===== src/rtl/ex_operand_stage.sv =====
// ex_operand_stage
// Operand-select stage in front of the 32-bit ALU. Captures decoded
// instructions over valid/ready, translates alu_op/funct into the ALU
// control code, applies write-back forwarding to captured and held
// operands, and presents registered operands from the output entry.
// A two-entry (output + skid) buffer keeps in_ready purely registered.
module ex_operand_stage #(
    parameter int XLEN = 32
) (
    input  logic            clk,
    input  logic            rst,
    // Upstream (decode) side
    input  logic            in_valid,
    output logic            in_ready,
    input  logic [4:0]      in_rs1_addr,
    input  logic [4:0]      in_rs2_addr,
    input  logic [XLEN-1:0] in_rs1_data,
    input  logic [XLEN-1:0] in_rs2_data,
    input  logic [XLEN-1:0] in_imm,
    input  logic            in_alu_src,
    input  logic [1:0]      in_alu_op,
    input  logic [2:0]      in_funct3,
    input  logic            in_funct7_5,
    input  logic [4:0]      in_rd,
    input  logic            in_reg_write,
    // Write-back forwarding source
    input  logic            wb_we,
    input  logic [4:0]      wb_rd,
    input  logic [XLEN-1:0] wb_data,
    // Pipeline control
    input  logic            flush,
    // Downstream (ALU) side
    output logic            out_valid,
    input  logic            out_ready,
    output logic [XLEN-1:0] alu_a,
    output logic [XLEN-1:0] alu_b,
    output logic [3:0]      alu_ctl,
    output logic [4:0]      out_rd,
    output logic            out_reg_write
);

    // ALU control encodings
    localparam logic [3:0] CTL_AND = 4'b0000;
    localparam logic [3:0] CTL_OR  = 4'b0001;
    localparam logic [3:0] CTL_ADD = 4'b0010;
    localparam logic [3:0] CTL_SUB = 4'b0110;
    localparam logic [3:0] CTL_SLT = 4'b0111;
    localparam logic [3:0] CTL_NOR = 4'b1100;

    // One buffered instruction. Both rs values are kept so that forwarding
    // can keep refreshing them while the entry waits.
    typedef struct packed {
        logic            valid;
        logic [4:0]      rs1_addr;
        logic [4:0]      rs2_addr;
        logic [XLEN-1:0] rs1_val;
        logic [XLEN-1:0] rs2_val;
        logic [XLEN-1:0] imm;
        logic            alu_src;
        logic [3:0]      ctl;
        logic [4:0]      rd;
        logic            reg_write;
    } entry_t;

    // Translate alu_op/funct3/funct7[5] into the ALU control code.
    // SUB is only chosen for register-register ops: an I-type ADDI can
    // carry a 1 in bit 30 as part of its immediate.
    function automatic logic [3:0] decode_ctl(
        input logic [1:0] alu_op,
        input logic [2:0] funct3,
        input logic       funct7_5,
        input logic       alu_src
    );
        logic [3:0] ctl;
        case (alu_op)
            2'b00: ctl = CTL_ADD;
            2'b01: ctl = CTL_SUB;
            2'b11: ctl = CTL_NOR;
            2'b10: begin
                case (funct3)
                    3'b000:  ctl = (funct7_5 && !alu_src) ? CTL_SUB : CTL_ADD;
                    3'b010:  ctl = CTL_SLT;
                    3'b110:  ctl = CTL_OR;
                    3'b111:  ctl = CTL_AND;
                    default: ctl = CTL_ADD;
                endcase
            end
            default: ctl = CTL_ADD;
        endcase
        return ctl;
    endfunction

    // Replace a source value with write-back data when the write targets
    // the same, non-zero register.
    function automatic logic [XLEN-1:0] fwd_val(
        input logic [4:0]      src_addr,
        input logic [XLEN-1:0] src_val,
        input logic            we,
        input logic [4:0]      rd,
        input logic [XLEN-1:0] data
    );
        logic [XLEN-1:0] res;
        if (we && (rd != 5'd0) && (rd == src_addr)) begin
            res = data;
        end else begin
            res = src_val;
        end
        return res;
    endfunction

    // Apply forwarding to both source values of an entry. rs2 is updated
    // even for immediate ops so the entry always holds a coherent value.
    function automatic entry_t fwd_entry(
        input entry_t          e,
        input logic            we,
        input logic [4:0]      rd,
        input logic [XLEN-1:0] data
    );
        entry_t r;
        r         = e;
        r.rs1_val = fwd_val(e.rs1_addr, e.rs1_val, we, rd, data);
        r.rs2_val = fwd_val(e.rs2_addr, e.rs2_val, we, rd, data);
        return r;
    endfunction

    entry_t o_q, o_d;   // output entry, drives the ALU
    entry_t s_q, s_d;   // skid entry, absorbs one instruction under stall

    entry_t in_ent_s;   // incoming instruction, decoded and forwarded
    entry_t o_fwd_s;    // output entry after this cycle's forwarding
    entry_t s_fwd_s;    // skid entry after this cycle's forwarding
    logic   in_xfer_s;
    logic   out_xfer_s;

    // Ready only reflects registered skid occupancy: no combinational
    // path from out_ready back to in_ready.
    assign in_ready   = ~s_q.valid;
    assign in_xfer_s  = in_valid & in_ready;
    assign out_xfer_s = o_q.valid & out_ready;

    // Build the incoming entry and refresh held entries with forwarding.
    always_comb begin
        in_ent_s           = '0;
        in_ent_s.valid     = 1'b1;
        in_ent_s.rs1_addr  = in_rs1_addr;
        in_ent_s.rs2_addr  = in_rs2_addr;
        in_ent_s.rs1_val   = fwd_val(in_rs1_addr, in_rs1_data, wb_we, wb_rd, wb_data);
        in_ent_s.rs2_val   = fwd_val(in_rs2_addr, in_rs2_data, wb_we, wb_rd, wb_data);
        in_ent_s.imm       = in_imm;
        in_ent_s.alu_src   = in_alu_src;
        in_ent_s.ctl       = decode_ctl(in_alu_op, in_funct3, in_funct7_5, in_alu_src);
        in_ent_s.rd        = in_rd;
        in_ent_s.reg_write = in_reg_write;
        o_fwd_s            = fwd_entry(o_q, wb_we, wb_rd, wb_data);
        s_fwd_s            = fwd_entry(s_q, wb_we, wb_rd, wb_data);
    end

    // Entry movement: flush wins; otherwise a free output entry takes the
    // skid entry first (FIFO order) or the new input, and a stalled output
    // entry diverts an accepted input into the skid entry.
    always_comb begin
        o_d = o_fwd_s;
        s_d = s_fwd_s;
        if (flush) begin
            o_d.valid = 1'b0;
            s_d.valid = 1'b0;
        end else if (!o_q.valid || out_xfer_s) begin
            if (s_q.valid) begin
                // in_ready is low while the skid entry is full, so no
                // input can arrive in this branch.
                o_d       = s_fwd_s;
                s_d.valid = 1'b0;
            end else if (in_xfer_s) begin
                o_d = in_ent_s;
            end else begin
                o_d.valid = 1'b0;
            end
        end else begin
            if (in_xfer_s) begin
                s_d = in_ent_s;
            end else begin
                s_d = s_fwd_s;
            end
        end
    end

    // Entry registers with asynchronous clear.
    always_ff @(posedge clk or posedge rst) begin
        if (rst) begin
            o_q <= '0;
            s_q <= '0;
        end else begin
            o_q <= o_d;
            s_q <= s_d;
        end
    end

    // ALU-facing outputs come straight from the output entry registers.
    assign out_valid     = o_q.valid;
    assign alu_a         = o_q.rs1_val;
    assign alu_b         = o_q.alu_src ? o_q.imm : o_q.rs2_val;
    assign alu_ctl       = o_q.ctl;
    assign out_rd        = o_q.rd;
    assign out_reg_write = o_q.reg_write;

endmodule


===== config.mk =====
export PLATFORM = asap7
export DESIGN_NAME = ex_operand_stage
export DESIGN_NICKNAME = d
export VERILOG_FILES = /design/src/rtl/ex_operand_stage.sv
export SDC_FILE = /design/constraint.sdc
export NUM_CORES = 1
export LEC_CHECK = 0
export BUFFER_PORTS_ARGS = -buffer_cell BUFx2_ASAP7_75t_R
export CORE_AREA = 2 2 21 21.2
export CORNER = BC
export DETAILED_ROUTE_END_ITERATION = 16
export DIE_AREA = 0 0 23 23.2
export GPL_TIMING_DRIVEN = 1
export PLACE_DENSITY = 0.83
export SYNTH_ARGS = -nofsm -noshare
export SYNTH_HDL_FRONTEND = slang
export SYNTH_SLANG_ARGS = --single-unit

===== constraint.sdc =====
# times in ps, capacitances in fF
create_clock -name clk -period 725 [get_ports clk]
set_input_delay 145 -clock clk [delete_from_list [all_inputs] [get_ports clk]]
set_output_delay 145 -clock clk [all_outputs]
set_load 0.5 [all_outputs]

==> results.toml, run 1 <==
[finish]
post-route-util_pct = 66.0
fin_area_um2 = 236
layout_common_cells = "BUFx2 (244), INVx1 (239), DFFASRHQNx1 (236), TIEHIx1 (236), AND3x1 (198)"
area_delta_synth_final_pct = 12.1
fin_nets = 2013
nFillCells = 1923
fin_cells = 2009
layout_commonest_cell = "BUFx2"
drive_above_1_share_pct = 32.9
diodes = 0

[hold_path]
hold_path.startpoint = "s_fwd_s[6]"
hold_class = "register to register"
hold_depth = 1
hold_end = "s_fwd_s[6]"

[cts]
cts_resized = 0
postCtsSetupBuffers = 0
cts_root_buffer = "BUFx4"
clk_pin_slew_worst_paths_ps = 13
ctsHoldBuffers = 0
cts_tree = "done"
clkSinkCount = 236
cts_buffer_depth = 3
clock_latency_ps = 75
numCtsBuffers = 28
cts_htree_levels = 1

[routing]
dr.first_iter.drc_count = 680
vias_per_cell = 8.46
routedWlPerCell_um = 2.81
routed_wl_um = 5660
wl_m2_um = 1660
route.detailed.drc = 0
vias = 17000
first_pass_iters = 5
detail-route-antenna-nets = 0
wl_m3_um = 2800
m4_wirelength_um = 956

[synth]
synth.yosys.seq_area_share_pct = 42.5
synth-simple-area-share_pct = 13.8
synth.avg_cell_area_um2 = 0.138
ys_types = 28
synth_xor_area_share_pct = 2.29
synth_comb_area_leader = "compound AO/OA/AOI/OAI gates"
syn-instance-count = 1526
yosys.area.top_type = "DFFASRHQNx1"
synth.cell_area_um2 = 210
synth_compound_area_share_pct = 29.4
synth_top_area_share_pct = 42.5
synth_seq_cells = 236
yosysWarningCount = 1
synth_flop_cell = "DFFASRHQNx1"
ys_top_cells_by_area = "DFFASRHQNx1 (43%), AO222x2 (11%), AND3x1 (8.2%)"
synth-async-reset-ratio_pct = 100
synth_fa_ha_area_share_pct = 0

[pwr]
p_total_mw = 1.84
p_leak_nw = 107
ir_worst_vdd_v = 0.00257
powerDensity_mw_per_mm2 = 7780

[critical_path]
cp.buffers_inverters = 2
required_ps = 785
critPathMaxStageDelay_ps = 159
crit_family = "compound AO/OA/AOI/OAI gates"
startpoint_type = "register"
rrSetupSlack_ps = 279
criticalPathCategory = "register to register"
cp_cell_sequence = "INVx1 -> OAI21x1 -> BUFx6f -> AO221x1 -> OA21x2"
endpoint_kind = "register"
r2r_cells = 5
r2r_end = "o_fwd_s[14]"
slowest_stage = "OAI21x1"
r2r-start = "s_fwd_s[117]"
arrival_ps = 506
crit_fanout = 53

[timing]
report.final.slew_viol_count = 0
fin_skew_ps = 5.07
maxSlewHeadroom_pct = 18.6
rsz0062_at_grt = "no"
setup_viol = 0
tns_ps = 0
final_hold_viol_count = 0
whs_ps = 38.2
fin_crit_ps = 446
worst_pin_slew_ps = 261
period_share_pct = 61.5
fmax_mhz = 2240
worst_slack_ps = 279

[placed_design]
dpl.hpwl_um = 3780
globalplace.congestion = 0.583
portBuffers = 237
place_area_um2 = 228
place_ws_ps = 225
place_inst = 1961

[die]
die_y_um = 23.2
std_cell_rows = 70
core_area_um2 = 357
die_x_um = 23
die-area_um2 = 534
ioPinCount = 238
initial_core_util_pct = 58.9

[global_route]
first_global_vias = 14700
grt_overflow = 0
grt_max_degree = 98
grt.total_usage_pct = 12.1
grt_pass1_wl_um = 8420

[status]
status = "complete, no violations"

[run]
cap_violations = 0
-- sequential cells by signal, indices dropped and copies added, names as in the netlist --
| signal | count |
|---|---|
| o_fwd_s | 43 |
| alu_a | 32 |
| out_valid | 1 |
| s_q | 64 |
| o_q | 32 |
| s_fwd_s | 54 |
| out_rd | 5 |
| out_reg_write | 1 |
| alu_ctl | 4 |
-- cell type report --
type	instances	area, um2	share of cell area, %
Clock buffer	46	7.29	3.09
Clock inverter	2	0.160	0.0680
Inverter	240	10.5	4.46
Multi-Input combinational cell	862	95.7	40.6
Sequential cell	236	89.5	37.9
Tap cell	140	4.08	1.73
Tie cell	236	10.3	4.38
Timing Repair Buffer	247	18.3	7.77
-- cell usage after synthesis, drive strengths merged, types with 6 or more instances --
cell       number
AND5            6
AO221          49
XNOR2          10
AND2            8
OR3            51
AOI21           6
OA21          136
XOR2           20
AO222         128
BUF           187
DFFASRHQN     236
NAND2          41
INV           240
AND3          198
AO21          195
-- power by group --
group | leakage [nW] | internal, mW | switching [mW] | total, mW
clock | 6.35 | 0.256 | 0.178 | 0.435
combinational | 72.8 | 0.370 | 0.303 | 0.673
sequential | 27.5 | 0.665 | 0.0630 | 0.728
-- routing by layer --
| layer | track usage, % | vias up | share of wire [%] |
|---|---|---|---|
| M7 | 0 | - | 0 |
| M6 | 0 | 0 | 0 |
| M5 | 3.07 | 0 | 4.2 |
| M4 | 3.74 | 204 | 17 |
| M3 | 25.2 | 1858 | 50 |
| M2 | 27.3 | 9072 | 29 |
| M1 | - | 5862 | - |
-- worst max path at each step --
stage,endpoint,start,cells after the start
floorplan,alu_a[0],rst,1
finish,o_fwd_s[14],s_fwd_s[117],5
global placement,s_q[54],wb_rd[4],6
detailed placement,s_q[77],wb_rd[4],6
CTS,o_fwd_s[21],s_fwd_s[117],5
global route,o_fwd_s[21],s_fwd_s[117],5
-- kinds of logic after synthesis --
group                  count (synthesis)
AO/OA/AOI/OAI                        520
buffers and inverters                427
AND/OR/NAND/NOR                      312
flip-flops                           236
XOR/XNOR                              30
other                                  1
-- worst register-to-register path, delay by kind of cell, from the launching register on --
| family | cells | stage delay (ps) |
|---|---|---|
| AO/OA/AOI/OAI | 3 | 219 |
| buffers and inverters | 2 | 151 |
| flip-flops | 1 | 61 |
Power figures use the tool's default switching activity.
==> inputs of run 2 (changes only) <==
- clock period: 725 -> 470 ps (I/O delays scaled with it)
==> run 2 against run 1 <==
Effect of this change: die area stayed put; sequential cell count stayed put; global-route usage is 0.17 points higher; total power is 57% higher; clock power is 68% higher; cell count is 1.0% higher; sequential share of layout area is 0.43 points lower; non-clock buffer count is 17 higher; clock skew is 0.99 ps higher; first-iteration DRC count is 1.9% higher.
==> results.toml, run 2 (synthesis gave the netlist of run 1 again) <==
[timing]
worst_slack_ps = 125
setup_viol = 0
maxSlewHeadroom_pct = 17.7
report.final.slew_viol_count = 0
tns_ps = 0
period_share_pct = 73.5
rsz0062_at_grt = "no"
worst_pin_slew_ps = 263
fmax_mhz = 2900
final_hold_viol_count = 0
fin_skew_ps = 6.05
fin_crit_ps = 345

[critical_path]
criticalPathCategory = "register to primary output"
critPathMaxStageDelay_ps = 70
cp_cell_sequence = "BUFx6f -> NAND2x1 -> OA21x2 -> BUFx2"
arrival_ps = 251
cp.buffers_inverters = 2
startpoint_type = "register"
crit_family = "flip-flops"
endpoint_kind = "primary output"
required_ps = 376
slowest_stage = "DFFASRHQNx1"
crit_fanout = 55

[die]
die_x_um = 23
core_area_um2 = 357
initial_core_util_pct = 58.9
ioPinCount = 238
die-area_um2 = 534
die_y_um = 23.2
std_cell_rows = 70

[cts]
cts_buffer_depth = 3
cts_htree_levels = 1
clk_pin_slew_worst_paths_ps = 12
cts_root_buffer = "BUFx4"
ctsHoldBuffers = 0
clock_latency_ps = 75
cts_resized = 0
numCtsBuffers = 29
cts_tree = "done"
clkSinkCount = 236
postCtsSetupBuffers = 0

[routing]
detail-route-antenna-nets = 0
routedWlPerCell_um = 2.86
routed_wl_um = 5800
vias = 17200
first_pass_iters = 4
route.detailed.drc = 0
wl_m2_um = 1760
m4_wirelength_um = 915
dr.first_iter.drc_count = 693
vias_per_cell = 8.45
wl_m3_um = 2840

[finish]
diodes = 0
fin_nets = 2031
multiInputGateArea_um2 = 95.7
nFillCells = 1892
drive_above_1_share_pct = 33.7
layout_commonest_cell = "BUFx2"
top_register = "s_q"
post-route-util_pct = 66.8
area_delta_synth_final_pct = 13.4
layout_common_cells = "BUFx2 (243), INVx1 (239), DFFASRHQNx1 (236), TIEHIx1 (236), AND3x1 (198)"
fin_area_um2 = 239
seqCellArea_um2 = 89.5
largest_register_ffs = 64

[global_route]
first_global_vias = 14800
grt.total_usage_pct = 12.3
grt_max_degree = 122
grt_pass1_wl_um = 8550
grt_overflow = 0

[pwr]
seqPwrFrac_pct = 38.9
p_leak_nw = 110
powerDensity_mw_per_mm2 = 12100
p_total_mw = 2.89
power_frac_comb_pct = 35.8
ir_worst_vdd_v = 0.00326
p_switching_mw = 0.849
clkPwrFrac_pct = 25.3
p_int_mw = 2.04
switching_share_pct = 29.4

[placed_design]
dpl.hpwl_um = 3810
place_ws_ps = 134
place_area_um2 = 230
portBuffers = 237
globalplace.congestion = 0.597

[hold_path]
hold_class = "input port to asynchronous set/reset pin"

[status]
status = "complete, no violations"

[run]
cap_violations = 0
[run 2: cell types whose count changed in the layout (fill, tap and decap cells not counted), sizes merged]
cell / change
BUF: +21
[run 2: metrics by stage]
| stage | hold slack (ps) | cells |
|---|---|---|
| after floorplan | 36.0 | 1761 |
| after CTS | 34.4 | 2029 |
| after global routing | 25.8 | 2030 |
| after global placement | 37.2 | 1977 |
| final | 25.1 | 2030 |
| after detailed placement | 37.3 | 1977 |
[run 2: final cells by class]
class | count | area share (%)
tie | 236 | 4.33
sequential | 236 | 37.5
timing repair buffer | 264 | 8.43
clock buffer | 50 | 3.42
tap | 140 | 1.71
clock inverter | 2 | 0.0733
multi-input combinational | 862 | 40.1
inverter | 240 | 4.43
[run 2: final timing paths]
check                      slack, ps  depth (start not counted)       startpoint           to
max in group asynchronous        283                          4              rst      o_q[44]
max                              125                          4      o_fwd_s[10]     alu_b[6]
max reg2reg                      171                          3     s_fwd_s[117]    alu_a[14]
min                               25                          2              rst  s_fwd_s[16]
min in group clk                  37                          2  in_rs1_data[18]      s_q[93]
min reg2reg                       38                          1       s_fwd_s[6]   s_fwd_s[6]
[run 2: power groups by stage]
stage                     Clock [mW]  Combinational (mW)  Sequential, mW
after floorplan                    0               0.868            1.13
after global placement             0                1.01            1.14
after detailed placement           0                1.02            1.14
after CTS                      0.732                1.03            1.13
after global routing           0.755                1.07            1.13
final                          0.730                1.03            1.12
[run 2: routing by layer]
layer | up-vias | GRT usage [%] | share of wire [%]
M7 | - | 0 | 0
M6 | 0 | 0 | 0
M5 | 0 | 3.23 | 4.8
M4 | 236 | 3.79 | 16
M3 | 1871 | 25.5 | 49
M2 | 9142 | 27.6 | 30
M1 | 5901 | - | -
==> inputs of run 3 (changes only) <==
- clock period: 470 -> 330 ps (I/O delays scaled with it)
==> run 3 against run 2 <==
Effect of this change: the run now ends with max-slew violations unresolved; first-iteration DRC count fell by 8.2%; critical path type unchanged; die area did not move; hold slack got worse by 16 ps; clock power rose by 21%; largest cell class unchanged; clock skew fell by 0.65 ps; critical path depth did not move; cell count rose by 0.15%; clock-buffer cell count fell by 6; combinational power rose by 44%; sequential share of layout area rose by 0.11 points.
==> results.toml, run 3 (synthesis gave the netlist of run 1 again) <==
[status]
status = "finished, violations left"
failed_checks = "max-slew violations"

[global_route]
grt_pass1_wl_um = 8650
first_global_vias = 15200
grt_overflow = 0
grt.total_usage_pct = 12.4
grt_max_degree = 102

[placed_design]
place_inst = 1988
place_area_um2 = 231
place_ws_ps = 35.5
globalplace.congestion = 0.589
portBuffers = 237
dpl.hpwl_um = 3890

[die]
initial_core_util_pct = 58.9
die_x_um = 23
die-area_um2 = 534
std_cell_rows = 70
ioPinCount = 238
core_area_um2 = 357
die_y_um = 23.2

[critical_path]
rrSetupSlack_ps = 54
r2r-start = "s_fwd_s[117]"
required_ps = 264
startpoint_type = "register"
crit_fanout = 36
arrival_ps = 222
r2r_end = "o_q[55]"
endpoint_kind = "primary output"
critPathMaxStageDelay_ps = 43
cp_cell_sequence = "BUFx3 -> NAND2x1 -> OA21x2 -> BUFx2"
r2r_cells = 4
criticalPathCategory = "register to primary output"
crit_family = "buffers and inverters"
crit_start = "o_fwd_s[10]"
slowest_stage = "DFFASRHQNx1"
cp.buffers_inverters = 2

[routing]
vias = 17300
route.detailed.drc = 0
dr.first_iter.drc_count = 636
first_pass_iters = 4
routed_wl_um = 5780
vias_per_cell = 8.50
detail-route-antenna-nets = 0
routedWlPerCell_um = 2.84

[cts]
cts_htree_levels = 1
ctsHoldBuffers = 0
clk_pin_slew_worst_paths_ps = 13
cts_tree = "done"
clock_latency_ps = 75
cts_resized = 0
postCtsSetupBuffers = 0
numCtsBuffers = 28
cts_root_buffer = "BUFx4"
clkSinkCount = 236
cts_buffer_depth = 3

[finish]
seqCellArea_um2 = 89.5
nFillCells = 1908
drive_above_1_share_pct = 33.8
layout_commonest_cell = "BUFx2"
fin_nets = 2040
fin_area_um2 = 238
area_delta_synth_final_pct = 13.0
largest_register_ffs = 64
multiInputGateArea_um2 = 95.7
diodes = 0
top_register = "s_q"
layout_common_cells = "BUFx2 (247), INVx1 (239), DFFASRHQNx1 (236), TIEHIx1 (236), AND3x1 (198)"
fin_cells = 2033

[timing]
fin_skew_ps = 5.40
period_share_pct = 87.1
worst_pin_slew_ps = 334
fin_crit_ps = 288
whs_ps = 8.86
maxSlewHeadroom_pct = -4.48
worst_slack_ps = 42.5
rsz0062_at_grt = "no"
tns_ps = 0
final_hold_viol_count = 0
report.final.slew_viol_count = 34
fmax_mhz = 3480
setup_viol = 0

[run]
cap_violations = 0

[hold_path]
hold_path.startpoint = "in_rs1_data[24]"
hold_class = "input port to register"
hold_depth = 2
hold_end = "s_q[99]"

[pwr]
p_leak_nw = 109
ir_worst_vdd_v = 0.00383
powerDensity_mw_per_mm2 = 16700
==> run 3: changes by cell type in the layout (fill, tap and decap cells not counted), moves of 3 or more <==
cell and change:
BUFx12 -3, BUFx2 +4, BUFx3 +5, BUFx6f +6, BUFx8 -7
==> run 3: report_power, final <==
group / switching [mW] / internal (mW) / total (mW)
Sequential: 0.138 / 1.46 / 1.60
Combinational: 0.666 / 0.816 / 1.48
Clock: 0.391 / 0.493 / 0.884
Total: 1.20 / 2.77 / 3.96
==> run 3: final cells by class <==
| cell class | count | area share [%] |
|---|---|---|
| Multi-Input combinational cell | 862 | 40.2 |
| Tie cell | 236 | 4.34 |
| Timing Repair Buffer | 274 | 8.87 |
| Clock buffer | 44 | 2.74 |
| Sequential cell | 236 | 37.6 |
| Clock inverter | 1 | 0.0429 |
| Inverter | 240 | 4.44 |
| Tap cell | 140 | 1.72 |
==> run 3: worst max-delay path by stage <==
stage,to,slack (ps),depth (start not counted)
final,alu_b[7],42,4
after detailed placement,s_q[51],36,7
after global placement,s_q[47],39,7
after CTS,alu_b[7],45,4
after global routing,alu_b[7],35,4
after floorplan,alu_a[0],44,1
==> run 3: stage by stage <==
step | power (mW) | util (%)
after floorplan | 2.84 | -
after global placement | 3.06 | 64.7
after detailed placement | 3.08 | 64.7
after CTS | 3.95 | 66.6
after global routing | 4.07 | 66.6
final | 3.96 | 66.6
==> run 3: routing by layer <==
| layer | track usage, % | up-vias | wire length [um] |
|---|---|---|---|
| M1 | - | 5913 | - |
| M2 | 28.0 | 9333 | 1740 |
| M3 | 25.7 | 1802 | 2840 |
| M4 | 3.54 | 233 | 912 |
| M5 | 3.47 | 0 | 280 |
| M6 | 0 | 0 | 0 |
| M7 | 0 | - | 0 |
